--- config.mk ---
export PLATFORM = ihp-sg13g2
export DESIGN_NAME = ps2_kbd_event_fifo
export DESIGN_NICKNAME = d
export VERILOG_FILES = /design/src/rtl/ps2_kbd_event_fifo.sv
export SDC_FILE = /design/constraint.sdc
export NUM_CORES = 1
export LEC_CHECK = 0
export BUFFER_PORTS_ARGS = -buffer_cell sg13g2_buf_2
export CAP_MARGIN = 30
export CORE_MARGIN = 20
export CORE_UTILIZATION = 50
export CTS_CLUSTER_DIAMETER = 200
export DETAILED_ROUTE_END_ITERATION = 7
export GPL_ROUTABILITY_DRIVEN = 1
export MAX_ROUTING_LAYER = Metal4
export PLACE_DENSITY = 0.67
export REMOVE_ABC_BUFFERS = 1
export SETUP_SLACK_MARGIN = 0.3
export SLEW_MARGIN = 20
export SYNTH_ARGS = -nofsm -noshare
export SYNTH_HDL_FRONTEND = slang
export SYNTH_SLANG_ARGS = --single-unit
--- constraint.sdc ---
create_clock -name clk -period 2.2 [get_ports clk]
set_input_delay 0 -clock clk [delete_from_list [all_inputs] [get_ports clk]]
set_output_delay 0 -clock clk [all_outputs]
set_load 0.01 [all_outputs]
--- src/rtl/ps2_kbd_event_fifo.sv ---
// PS/2 set-2 scancode decoder feeding a first-word-fall-through key event FIFO.
// Event format is {ext, rel, code[7:0]}; overflow and receive errors are tracked for software.
module ps2_kbd_event_fifo #(
  parameter int unsigned DEPTH = 16,
  parameter int unsigned CW    = $clog2(DEPTH) + 1
) (
  input  logic          clk,
  input  logic          reset_i,
  input  logic [7:0]    ps2_code_i,
  input  logic          ps2_strobe_i,
  input  logic          ps2_err_i,
  input  logic          rd_i,
  input  logic          flush_i,
  input  logic          clr_i,
  output logic [9:0]    event_o,
  output logic          valid_o,
  output logic [CW-1:0] count_o,
  output logic          overflow_o,
  output logic [7:0]    err_cnt_o
);

  localparam int unsigned AW      = $clog2(DEPTH);
  localparam logic [CW-1:0] FullCnt = CW'(DEPTH);

  typedef enum logic [2:0] {StIdle, StExt, StBrk, StExtBrk, StPause} state_e;

  state_e        state_q, state_d;
  logic [2:0]    skip_q, skip_d;
  logic          push;
  logic [9:0]    push_data;

  logic [9:0]    mem [DEPTH];
  logic [AW-1:0] wr_ptr_q, rd_ptr_q;
  logic [CW-1:0] count_q, count_d;
  logic          valid_q;
  logic          overflow_q;
  logic [7:0]    err_cnt_q;

  logic          full, pop_ok, push_ok, drop;

  // Decoder next state: prefixes accumulate until a terminating byte produces one event
  always_comb begin
    state_d   = state_q;
    skip_d    = skip_q;
    push      = 1'b0;
    push_data = '0;
    if (ps2_err_i) begin
      // A corrupted byte invalidates any partially received prefix
      state_d = StIdle;
      skip_d  = '0;
    end else if (ps2_strobe_i) begin
      case (state_q)
        StIdle: begin
          if (ps2_code_i == 8'hE0) begin
            state_d = StExt;
          end else if (ps2_code_i == 8'hF0) begin
            state_d = StBrk;
          end else if (ps2_code_i == 8'hE1) begin
            state_d = StPause;
            skip_d  = 3'd7;
          end else begin
            push      = 1'b1;
            push_data = {2'b00, ps2_code_i};
          end
        end
        StExt: begin
          if (ps2_code_i == 8'hF0) begin
            state_d = StExtBrk;
          end else if (ps2_code_i != 8'hE0) begin
            push      = 1'b1;
            push_data = {2'b10, ps2_code_i};
            state_d   = StIdle;
          end
        end
        StBrk: begin
          if (ps2_code_i == 8'hE0) begin
            state_d = StExtBrk;
          end else if (ps2_code_i != 8'hF0) begin
            push      = 1'b1;
            push_data = {2'b01, ps2_code_i};
            state_d   = StIdle;
          end
        end
        StExtBrk: begin
          if ((ps2_code_i != 8'hE0) && (ps2_code_i != 8'hF0)) begin
            push      = 1'b1;
            push_data = {2'b11, ps2_code_i};
            state_d   = StIdle;
          end
        end
        StPause: begin
          // The 8-byte Pause sequence collapses to a single extended E1 event
          skip_d = skip_q - 3'd1;
          if (skip_q <= 3'd1) begin
            push      = 1'b1;
            push_data = {2'b10, 8'hE1};
            state_d   = StIdle;
            skip_d    = '0;
          end
        end
        default: begin
          state_d = StIdle;
          skip_d  = '0;
        end
      endcase
    end
  end

  // Decoder state register; flush also abandons any prefix in progress
  always_ff @(posedge clk) begin
    if (reset_i || flush_i) begin
      state_q <= StIdle;
      skip_q  <= '0;
    end else begin
      state_q <= state_d;
      skip_q  <= skip_d;
    end
  end

  // FIFO handshake: a full FIFO still accepts a push when the same cycle pops
  always_comb begin
    full    = (count_q == FullCnt);
    pop_ok  = rd_i && valid_q && !flush_i;
    push_ok = push && !flush_i && (!full || pop_ok);
    drop    = push && !flush_i && full && !pop_ok;
    count_d = count_q;
    if (flush_i) begin
      count_d = '0;
    end else if (push_ok && !pop_ok) begin
      count_d = count_q + CW'(1);
    end else if (pop_ok && !push_ok) begin
      count_d = count_q - CW'(1);
    end
  end

  // Storage array; no reset needed since the pointers define what is live
  always_ff @(posedge clk) begin
    if (push_ok) begin
      mem[wr_ptr_q] <= push_data;
    end
  end

  // Pointers and occupancy
  always_ff @(posedge clk) begin
    if (reset_i || flush_i) begin
      wr_ptr_q <= '0;
      rd_ptr_q <= '0;
      count_q  <= '0;
      valid_q  <= 1'b0;
    end else begin
      if (push_ok) wr_ptr_q <= wr_ptr_q + AW'(1);
      if (pop_ok)  rd_ptr_q <= rd_ptr_q + AW'(1);
      count_q <= count_d;
      valid_q <= (count_d != '0);
    end
  end

  // Sticky status; a new overflow or error beats a simultaneous clear
  always_ff @(posedge clk) begin
    if (reset_i) begin
      overflow_q <= 1'b0;
      err_cnt_q  <= '0;
    end else begin
      if (drop) begin
        overflow_q <= 1'b1;
      end else if (clr_i) begin
        overflow_q <= 1'b0;
      end
      if (ps2_err_i) begin
        if (clr_i) begin
          err_cnt_q <= 8'd1;
        end else if (err_cnt_q != 8'hFF) begin
          err_cnt_q <= err_cnt_q + 8'd1;
        end
      end else if (clr_i) begin
        err_cnt_q <= '0;
      end
    end
  end

  assign event_o    = valid_q ? mem[rd_ptr_q] : '0;
  assign valid_o    = valid_q;
  assign count_o    = count_q;
  assign overflow_o = overflow_q;
  assign err_cnt_o  = err_cnt_q;

endmodule
# Yosys cells after proc, flatten, opt, wreduce, memory -nomap -nowiden
# Memories as Yosys holds them, arrays and structs flattened. A register that Yosys moved wholly into a read port is not among the register bits.
# Cells that the tools add are included.
[totals] output_inout_bits=25 ramBits=160 register_bits=29 n_memories=1 word_cells=114
[classes] muxes=53 reduce_logical=25 eq_ne=19 addsub=6 bitwise=1 order_cmp=1
[mem_list] memory="mem" words=16 word_bits=10 rd=1 rd_clocked_by_memory_dff=1 write_ports=1 line="32" rtl="logic [9:0] mem [DEPTH];"
[op_table] op="$mux 10" n=7
[op_table] op="$mux 8" n=7
[op_table] op="$pmux 10 s5" n=1
[op_table] op="$mux 3" n=13
[op_table] op="$eq 8x8->1 const B" n=3
[op_table] op="$ne 8x8->1 const B" n=3
[op_table] op="$mux 9" n=2
[op_table] op="$mux 1" n=15
[op_table] op="$mux 5" n=3
[op_table] op="$pmux 3 s5" n=1
[op_table] op="$ne 2x2->1 const B" n=5
[op_table] op="$logic_and 1x1->1" n=9
[op_table] op="$pmux 3 s3" n=1
[op_table] op="$add 4x1->4 const B" n=2
[op_table] op="$add 8x1->8 const B" n=1
[op_table] op="$mux 4" n=2
[op_table] op="$eq 3x2->1 const B" n=2
[op_table] op="$ne 3x3->1 const B" n=2
[op_table] op="$reduce_and 6->1" n=1
[op_table] op="$reduce_bool 2->1" n=3
[op_table] op="$add 5x1->5 const B" n=1
[op_table] op="$eq 5x5->1 const B" n=1
[op_table] op="$pmux 1 s5" n=1
[op_table] op="$reduce_and 5->1" n=1
[op_table] op="14 further kinds" n=18

# Depth between registers and ports, before layout
# Gate-level depths: netlist of run 1.
[depth] ltp_word=15 mapped_depth=12

# Worst setup path before layout of run 1
# OpenSTA, ideal clock, no wires.
[synth_path] path_kind="register to register" startpoint="register state_q[1]" endpoint="memory mem[3][0]" setup_ps=122 path_stages_with_launch=13 arrival_ps=1418 setup_slack_ps=659 cell_sequence="dfrbpq_1 buf_8 nor2_2 and4_1 buf_8 a221oi_1 buf_4 or2_1 buf_4 buf_16 nor3_2 buf_8 mux2_1"
[synth_between] elab_chain_cells=8 elab_cells_between_ends=15 classes_between="eq/ne: 4; mux: 8; reduce/logical: 3"
[synth_rtl] item="start, declared" line="27" rtl="state_e state_q, state_d;"
[synth_rtl] item="start signal, assigned" line="112" rtl="state_q <= StIdle;"
[synth_rtl] item="start signal, assigned" line="115" rtl="state_q <= state_d;"
[synth_rtl] item="$eq 3x3->1, or another cell as far along" line="52" rtl="case (state_q)"
[synth_rtl] item="$pmux 1 s5" line="52"
[synth_rtl] item="$mux 1" line="51" rtl="end else if (ps2_strobe_i) begin"
[synth_rtl] item="$mux 1" line="47" rtl="if (ps2_err_i) begin"
[synth_rtl] item="$logic_and 1x1->1 (2 in a row)" line="124" rtl="push_ok = push && !flush_i && (!full || pop_ok);"
[synth_rtl] item="$mux 1" line="138" rtl="if (push_ok) begin"
[synth_rtl] item="$mux 1 (not written as such)" line="139" rtl="mem[wr_ptr_q] <= push_data;"
[synth_rtl] item="end, declared" line="32"
# Several ways; a longest one is shown, not always the timed one.

# Worst setup path after layout of run 1
[layout_path] startpoint="register state_q[1]" endpoint="memory mem[6][0]"
# Same word-level chain as after synthesis.

==> flow_summary_export.csv, run 1 <==
group,metric,value,unit
die,tapcell.inserted,0,
layout,layout.nets,1088,
synthesis,syn_area_per_cell,22.5,um2
grt,grt.overflow.total,0,
status,status,"complete, but fails checks",
synthesis,ys_seq_elements,193,
synthesis,netlist_top_cells_count,"193 x dfrbpq_1, 114 x mux2_1, 81 x nand2_1",
worst_hold_path,holdPathStages,5,
worst_hold_path,hold_end,"state_q[1]",
layout,filler_cell_count,1644,
die,die-height,226,um
die,core_region_area,33800,um2
clocking,path_clk_slew,30,ps
worst_setup_path,worst-r2r-cell-count,9,
routing,routed-wl-metal4,611,um
synthesis,syn-cell-area,17400,um2
worst_setup_path,setup.reg_to_reg.worst_slack,400,ps
clocking,clock_tree_from_tritoncts,"built",
clocking,cts.root.buffer_cell,"buf_8",
routing,drt_pre_antenna_iters,4,
sta,fin_worst_skew,3.64,ps
placed_design,place_hpwl,23100,um
power_and_ir_drop,vdd_ir_drop_max,7.60,mV
grt,first_global_vias,6830,
power_and_ir_drop,static-leakage-power,945,nW
grt,grt_antenna_before_repair,0,
clocking,cts.sinks,193,
routing,detail_route.wirelength.metal2,16200,um
synthesis,synth_area_leader_cell,"dfrbpq_1",
grt,grt_pass1_wl,47100,um
die,die_width,226,um
grt,grt_max_degree,17,
sta,fin_setup_tns,0,ps
die,initial_core_util,0.515,
layout,post_route_cells_drive_above_1_share,0.111,
clocking,worstSkewPairLatency,370,ps
sta,slew_headroom,0.835,
routing,antenna_violating_nets_post_route,0,
power_and_ir_drop,power_density_over_the_cells,399,nW/um2
layout,flow.area_growth_from_synthesis,19.1,%
synthesis,netlist-cell-type-count,34,
sta,number_of_max_fanout_violations_in_the_final_report,1,
synthesis,yosys.cell_count.top_type,"dfrbpq_1",
synthesis,post_synth_inst_count,774,
sta,unrepaired_setup_endpoints_after_global_routing,"false",
worst_hold_path,hp-start,"ps2_code_i[6]",
clocking,max-clock-path-buffers,3,
worst_setup_path,path_max_fanout,8,
placed_design,dp_slack,358,ps
routing,num_vias,6371,
layout,sequential_cell_area,9460,um2
routing,dr.first_iter.drc_count,277,
routing,finalWirelength,30900,um
die,placement_rows,48,
placed_design,placed_cells,1005,
synthesis,ys_seq_area_frac,0.544,
grt,global_route_total_usage_across_every_layer,0.111,
worst_setup_path,crit-reg2reg-capture,"mem[6][0]",
worst_setup_path,crit_arrival,2050,ps
layout,multi_input_area,7050,um2
worst_setup_path,critPathKind,"flip-flop to flip-flop",
synthesis,most_frequently_used_flop_master_after_synthesis,"dfrbpq_1",
routing,dr_wl_metal3,14000,um
synthesis,synth_area_leaders,"dfrbpq_1 54%, mux2_1 12%, mux4_1 11%, o21ai_1 3.4%, nand2_1 3.4%",
die,ioPinCount,40,
clocking,clock_buffer_count_from_cts,49,
sta,timing.final.ws_setup,403,ps
worst_setup_path,reg2reg_from,"state_q[1]",
status,failing_checks,"fanout limit",
worst_setup_path,worstSetupStartpointType,"flip-flop",
sta,period_share,0.817,
sta,slew_viol_final,0,
sta,timing.final.hold_violations,0,
die,die_area,51300,um2
routing,drc,0,
synthesis,yosys.area.top_type_share,0.544,
clocking,htree_levels,5,
power_and_ir_drop,finalPower,8.27,mW
sta,count_of_endpoints_failing_setup_in_the_final_report,0,
layout,num_antenna_cells,0,
routing,routed_wire_length_per_instance,28.8,um
placed_design,placement.io_buffers,39,
sta,post-route-min-period,1800,ps
sta,tightest_slew,414,ps
sta,fmax,557,MHz
layout,final_cell_count_no_fill,1072,
worst_setup_path,critPathRequiredTime,2460,ps
synthesis,ys.warnings.count,1,
worst_setup_path,timing.critical_path.to_type,"flip-flop",
job,max_cap_viol_count,0,
routing,avgViaCountPerCell,5.94,
placed_design,place_congestion,0.630,
worst_hold_path,worstHoldPathType,"input pin to flip-flop",
-- area by class of cell --
cell class / instances / share of cell area
multi-input combinational: 496 / 0.340
sequential: 193 / 0.457
inverter: 13 / 0.00342
clock buffer: 49 / 0.0726
clock inverter: 1 / 0.000263
timing repair buffer: 127 / 0.0594
tie: 193 / 0.0676
-- where the power goes --
part	switching (mW)	total [mW]	internal, mW
sequential	0.0175	4.83	4.81
clock	1.05	3.21	2.16
combinational	0.130	0.226	0.0953
-- cells by family (layout without fill, tap and decap cells) --
family          count (synthesis)  after routing  synth area share
buf+inv                        84            190            0.0511
other cells                     1            193          0.000417
simple gates                  217            217             0.112
xor+xnor                       14             14            0.0117
compound gates                103            103            0.0572
mux                           162            162             0.224
flops                         193            193             0.544
-- worst max-delay path: stages, from the launching register on --
cell	delay, ps
dfrbpq_1	230
buf_1	120
o21ai_1	100
nand4_1	150
a221oi_1	170
buf_2	120
buf_1	140
or4_1	200
buf_1	240
mux2_1	210
-- state kept, by name, indices dropped and copies added, names as in the netlist, named ones only --
name and count:
count_o 5, err_cnt_o 8, mem 160, overflow_o 1, rd_ptr_q 4, skip_q 3, state_q 3, valid_o 1
wr_ptr_q 4
-- per-layer routing --
layer   share of wire  global-route usage
Metal2           0.53               0.197
Metal3           0.45               0.131
Metal4          0.020            0.000428
Metal5              0                   -
-- worst max path at each step --
stage               startpoint         end  slack, ps  cells past startpoint
finish              state_q[1]   mem[6][0]        400                      9
global placement    state_q[1]   mem[2][4]        400                     10
detailed placement  state_q[1]  mem[13][5]        360                     10
global route        state_q[1]   mem[9][9]        310                     11
CTS                  flip-flop  event_o[3]        310                      6
floorplan           state_q[2]   mem[0][0]        170                      6
-- cell usage in the layout, fill, tap and decap left out, types with 8 or more instances in the layout --
| cell | netlist | final |
|---|---|---|
| nor2b_1 | 9 | 8 |
| inv_1 | 13 | 14 |
| o21ai_1 | 66 | 66 |
| nor2_1 | 31 | 31 |
| or2_1 | 12 | 12 |
| nor3_2 | 9 | 9 |
| a21oi_1 | 21 | 21 |
| nand3b_1 | 8 | 8 |
| dfrbpq_1 | 193 | 192 |
| buf_1 | 37 | 59 |
| tiehi | 1 | 193 |
| mux4_1 | 48 | 48 |
| nor3_1 | 10 | 10 |
| dlygate4sd3_1 | 0 | 14 |
| buf_8 | 10 | 38 |
| and2_1 | 18 | 18 |
| a21o_1 | 9 | 9 |
| nand2_1 | 81 | 81 |
| mux2_1 | 114 | 114 |
| buf_16 | 1 | 16 |
| xnor2_1 | 10 | 10 |
| buf_2 | 12 | 47 |
-- what timing repair did --
action                     4_1_cts  5_1_grt
hold buffers                    14        0
resized for setup                0       10
setup buffers                    0        3
setup endpoints to repair        0       88
hold endpoints to repair        52        0
-- metrics by stage --
stage          hold slack, ps  instance area [um2]   util
3_3_place_gp              151                18900  0.560
2_1_floorplan            55.9                18000      -
6_report                 21.8                20700  0.613
3_5_place_dp              155                18900  0.560
5_1_grt                  32.5                20700  0.613
4_1_cts                  5.28                20700  0.611
No activity file was read; power rests on OpenSTA's default activity.
==> run 2, diff against run 1 <==
Clock period 2.2 ns to 1.74 ns, I/O delays scaled along.
==> run 2 against run 1 <==
Effect of this change: the flow still finishes with violations (fanout limit); clock skew up 6.8 ps; first-iteration DRC count is 4.7% lower; fmax grew 19%; register-to-register slack worse by 170 ps; global-route usage barely moved; critical path type unchanged; combinational power grew 36%; cell area grew 7.6%; non-clock buffer count rose by 57; hold slack improved by 18 ps; clock power rose by 27%; utilization rose by 4.7 points; die area unchanged.
==> flow_summary_export.csv, run 2 (synthesis results as in run 1) <==
group,metric,value,unit
sta,hold_slack,40.0,ps
layout,final_cell_mix,"193 x tiehi, 186 x dfrbpq_1, 114 x mux2_1, 76 x buf_8, 69 x nand2_1",
worst_setup_path,critPathRequiredTime,1990,ps
layout,post_route_cells_drive_above_1_share,0.192,
routing,dr.first_iter.drc_count,264,
die,die_width,226,um
clocking,clock_buffer_count_from_cts,49,
clocking,worstSkewPairLatency,380,ps
worst_setup_path,timing.critical_path.to_type,"flip-flop",
routing,num_vias,6497,
worst_setup_path,crit_arrival,1760,ps
die,core_region_area,33800,um2
sta,post-route-min-period,1510,ps
clocking,htree_levels,5,
worst_setup_path,critPathKind,"flip-flop to flip-flop",
routing,finalWirelength,31300,um
power_and_ir_drop,vdd_ir_drop_max,5.55,mV
power_and_ir_drop,static-leakage-power,897,nW
layout,sequential_cell_area,9470,um2
sta,slew_viol_final,0,
sta,period_share,0.867,
clocking,path_clk_slew,30,ps
placed_design,place_congestion,0.632,
placed_design,dp_slack,95.3,ps
grt,global_route_total_usage_across_every_layer,0.111,
sta,timing.final.ws_setup,231,ps
routing,avgViaCountPerCell,5.75,
clocking,cts.sinks,193,
placed_design,place_hpwl,22900,um
clocking,cts.root.buffer_cell,"buf_8",
routing,drc,0,
layout,final_core_utilization,0.660,
layout,largest_reg_flops,160,
grt,grt_pass1_wl,47400,um
clocking,clock_tree_from_tritoncts,"built",
layout,layout.nets,1145,
layout,top_register,"mem",
placed_design,placement.io_buffers,39,
grt,grt_max_degree,17,
worst_setup_path,path_max_fanout,8,
job,max_cap_viol_count,0,
sta,number_of_max_fanout_violations_in_the_final_report,1,
sta,fin_worst_skew,10.4,ps
grt,grt.overflow.total,0,
die,die_area,51300,um2
sta,fmax,663,MHz
layout,layout_commonest_cell,"tiehi",
sta,timing.final.hold_violations,0,
layout,filler_cell_count,1502,
die,die-height,226,um
die,tapcell.inserted,0,
routing,routed_wire_length_per_instance,27.7,um
routing,antenna_violating_nets_post_route,0,
die,initial_core_util,0.515,
sta,slew_headroom,0.834,
sta,unrepaired_setup_endpoints_after_global_routing,"true",
layout,num_antenna_cells,0,
sta,fin_setup_tns,0,ps
grt,grt_antenna_before_repair,0,
clocking,max-clock-path-buffers,3,
status,failing_checks,"fanout limit",
die,ioPinCount,40,
placed_design,placed_cells,1024,
die,placement_rows,48,
sta,tightest_slew,417,ps
sta,count_of_endpoints_failing_setup_in_the_final_report,0,
worst_hold_path,worstHoldPathType,"input pin to flip-flop",
routing,drt_pre_antenna_iters,4,
power_and_ir_drop,power_density_over_the_cells,470,nW/um2
worst_setup_path,worstSetupStartpointType,"flip-flop",
grt,first_global_vias,6945,
status,status,"complete, but fails checks",
layout,flow.area_growth_from_synthesis,28.2,%
layout,multi_input_area,7150,um2
layout,final_cell_count_no_fill,1129,
-- run 2: worst max-delay path: stages, from the launching register on --
cell and delay, ps:
dfrbpq_2 190, buf_8 70, nor2_2 50, and4_1 170, a221oi_1 50, buf_2 120
or2_1 140, buf_8 100, nor3_2 180, buf_8 140, mux2_1 160
-- run 2: final timing paths --
kind / from / end / slack, ps / depth (start not counted)
setup / recovery: state_q[1] / mem[10][0] / 230 / 10
setup reg to reg: state_q[1] / mem[10][0] / 230 / 10
hold / removal: rd_i / rd_ptr_q[1] / 40 / 6
hold reg to reg: mem[2][2] / mem[2][2] / 280 / 2
-- run 2: timing repair --
action	4_1_cts	5_1_grt
hold endpoints to repair	42	0
resized for setup	90	80
pin swaps	11	18
setup buffers	15	25
hold buffers	15	0
endpoints found under the setup margin	176	183
-- run 2: area by class of cell --
class                      count  area share
timing repair buffer         184       0.121
sequential                   193       0.425
tie                          193      0.0628
clock inverter                 1    0.000244
clock buffer                  49      0.0675
inverter                      13     0.00317
multi-input combinational    496       0.321
-- run 2: per-stage QoR --
stage	total power, mW	cell area [um2]
6_report	10.5	22300
5_1_grt	10.8	22300
3_3_place_gp	6.42	19100
2_1_floorplan	6.33	18000
4_1_cts	10.5	21500
3_5_place_dp	6.42	19100
-- run 2: where the power goes --
part           switching [mW]  total [mW]  internal [mW]
registers              0.0219        6.11           6.08
clock network            1.34        4.07           2.73
logic                   0.172       0.308          0.136
-- run 2: metal layers --
metal	share of wire	wire length (um)	GRT usage	vias to the layer above
Metal1	-	-	-	3481
Metal2	0.53	16700	0.192	2934
Metal3	0.45	14000	0.134	82
Metal4	0.020	621	0.000942	0
Metal5	0	0	-	-
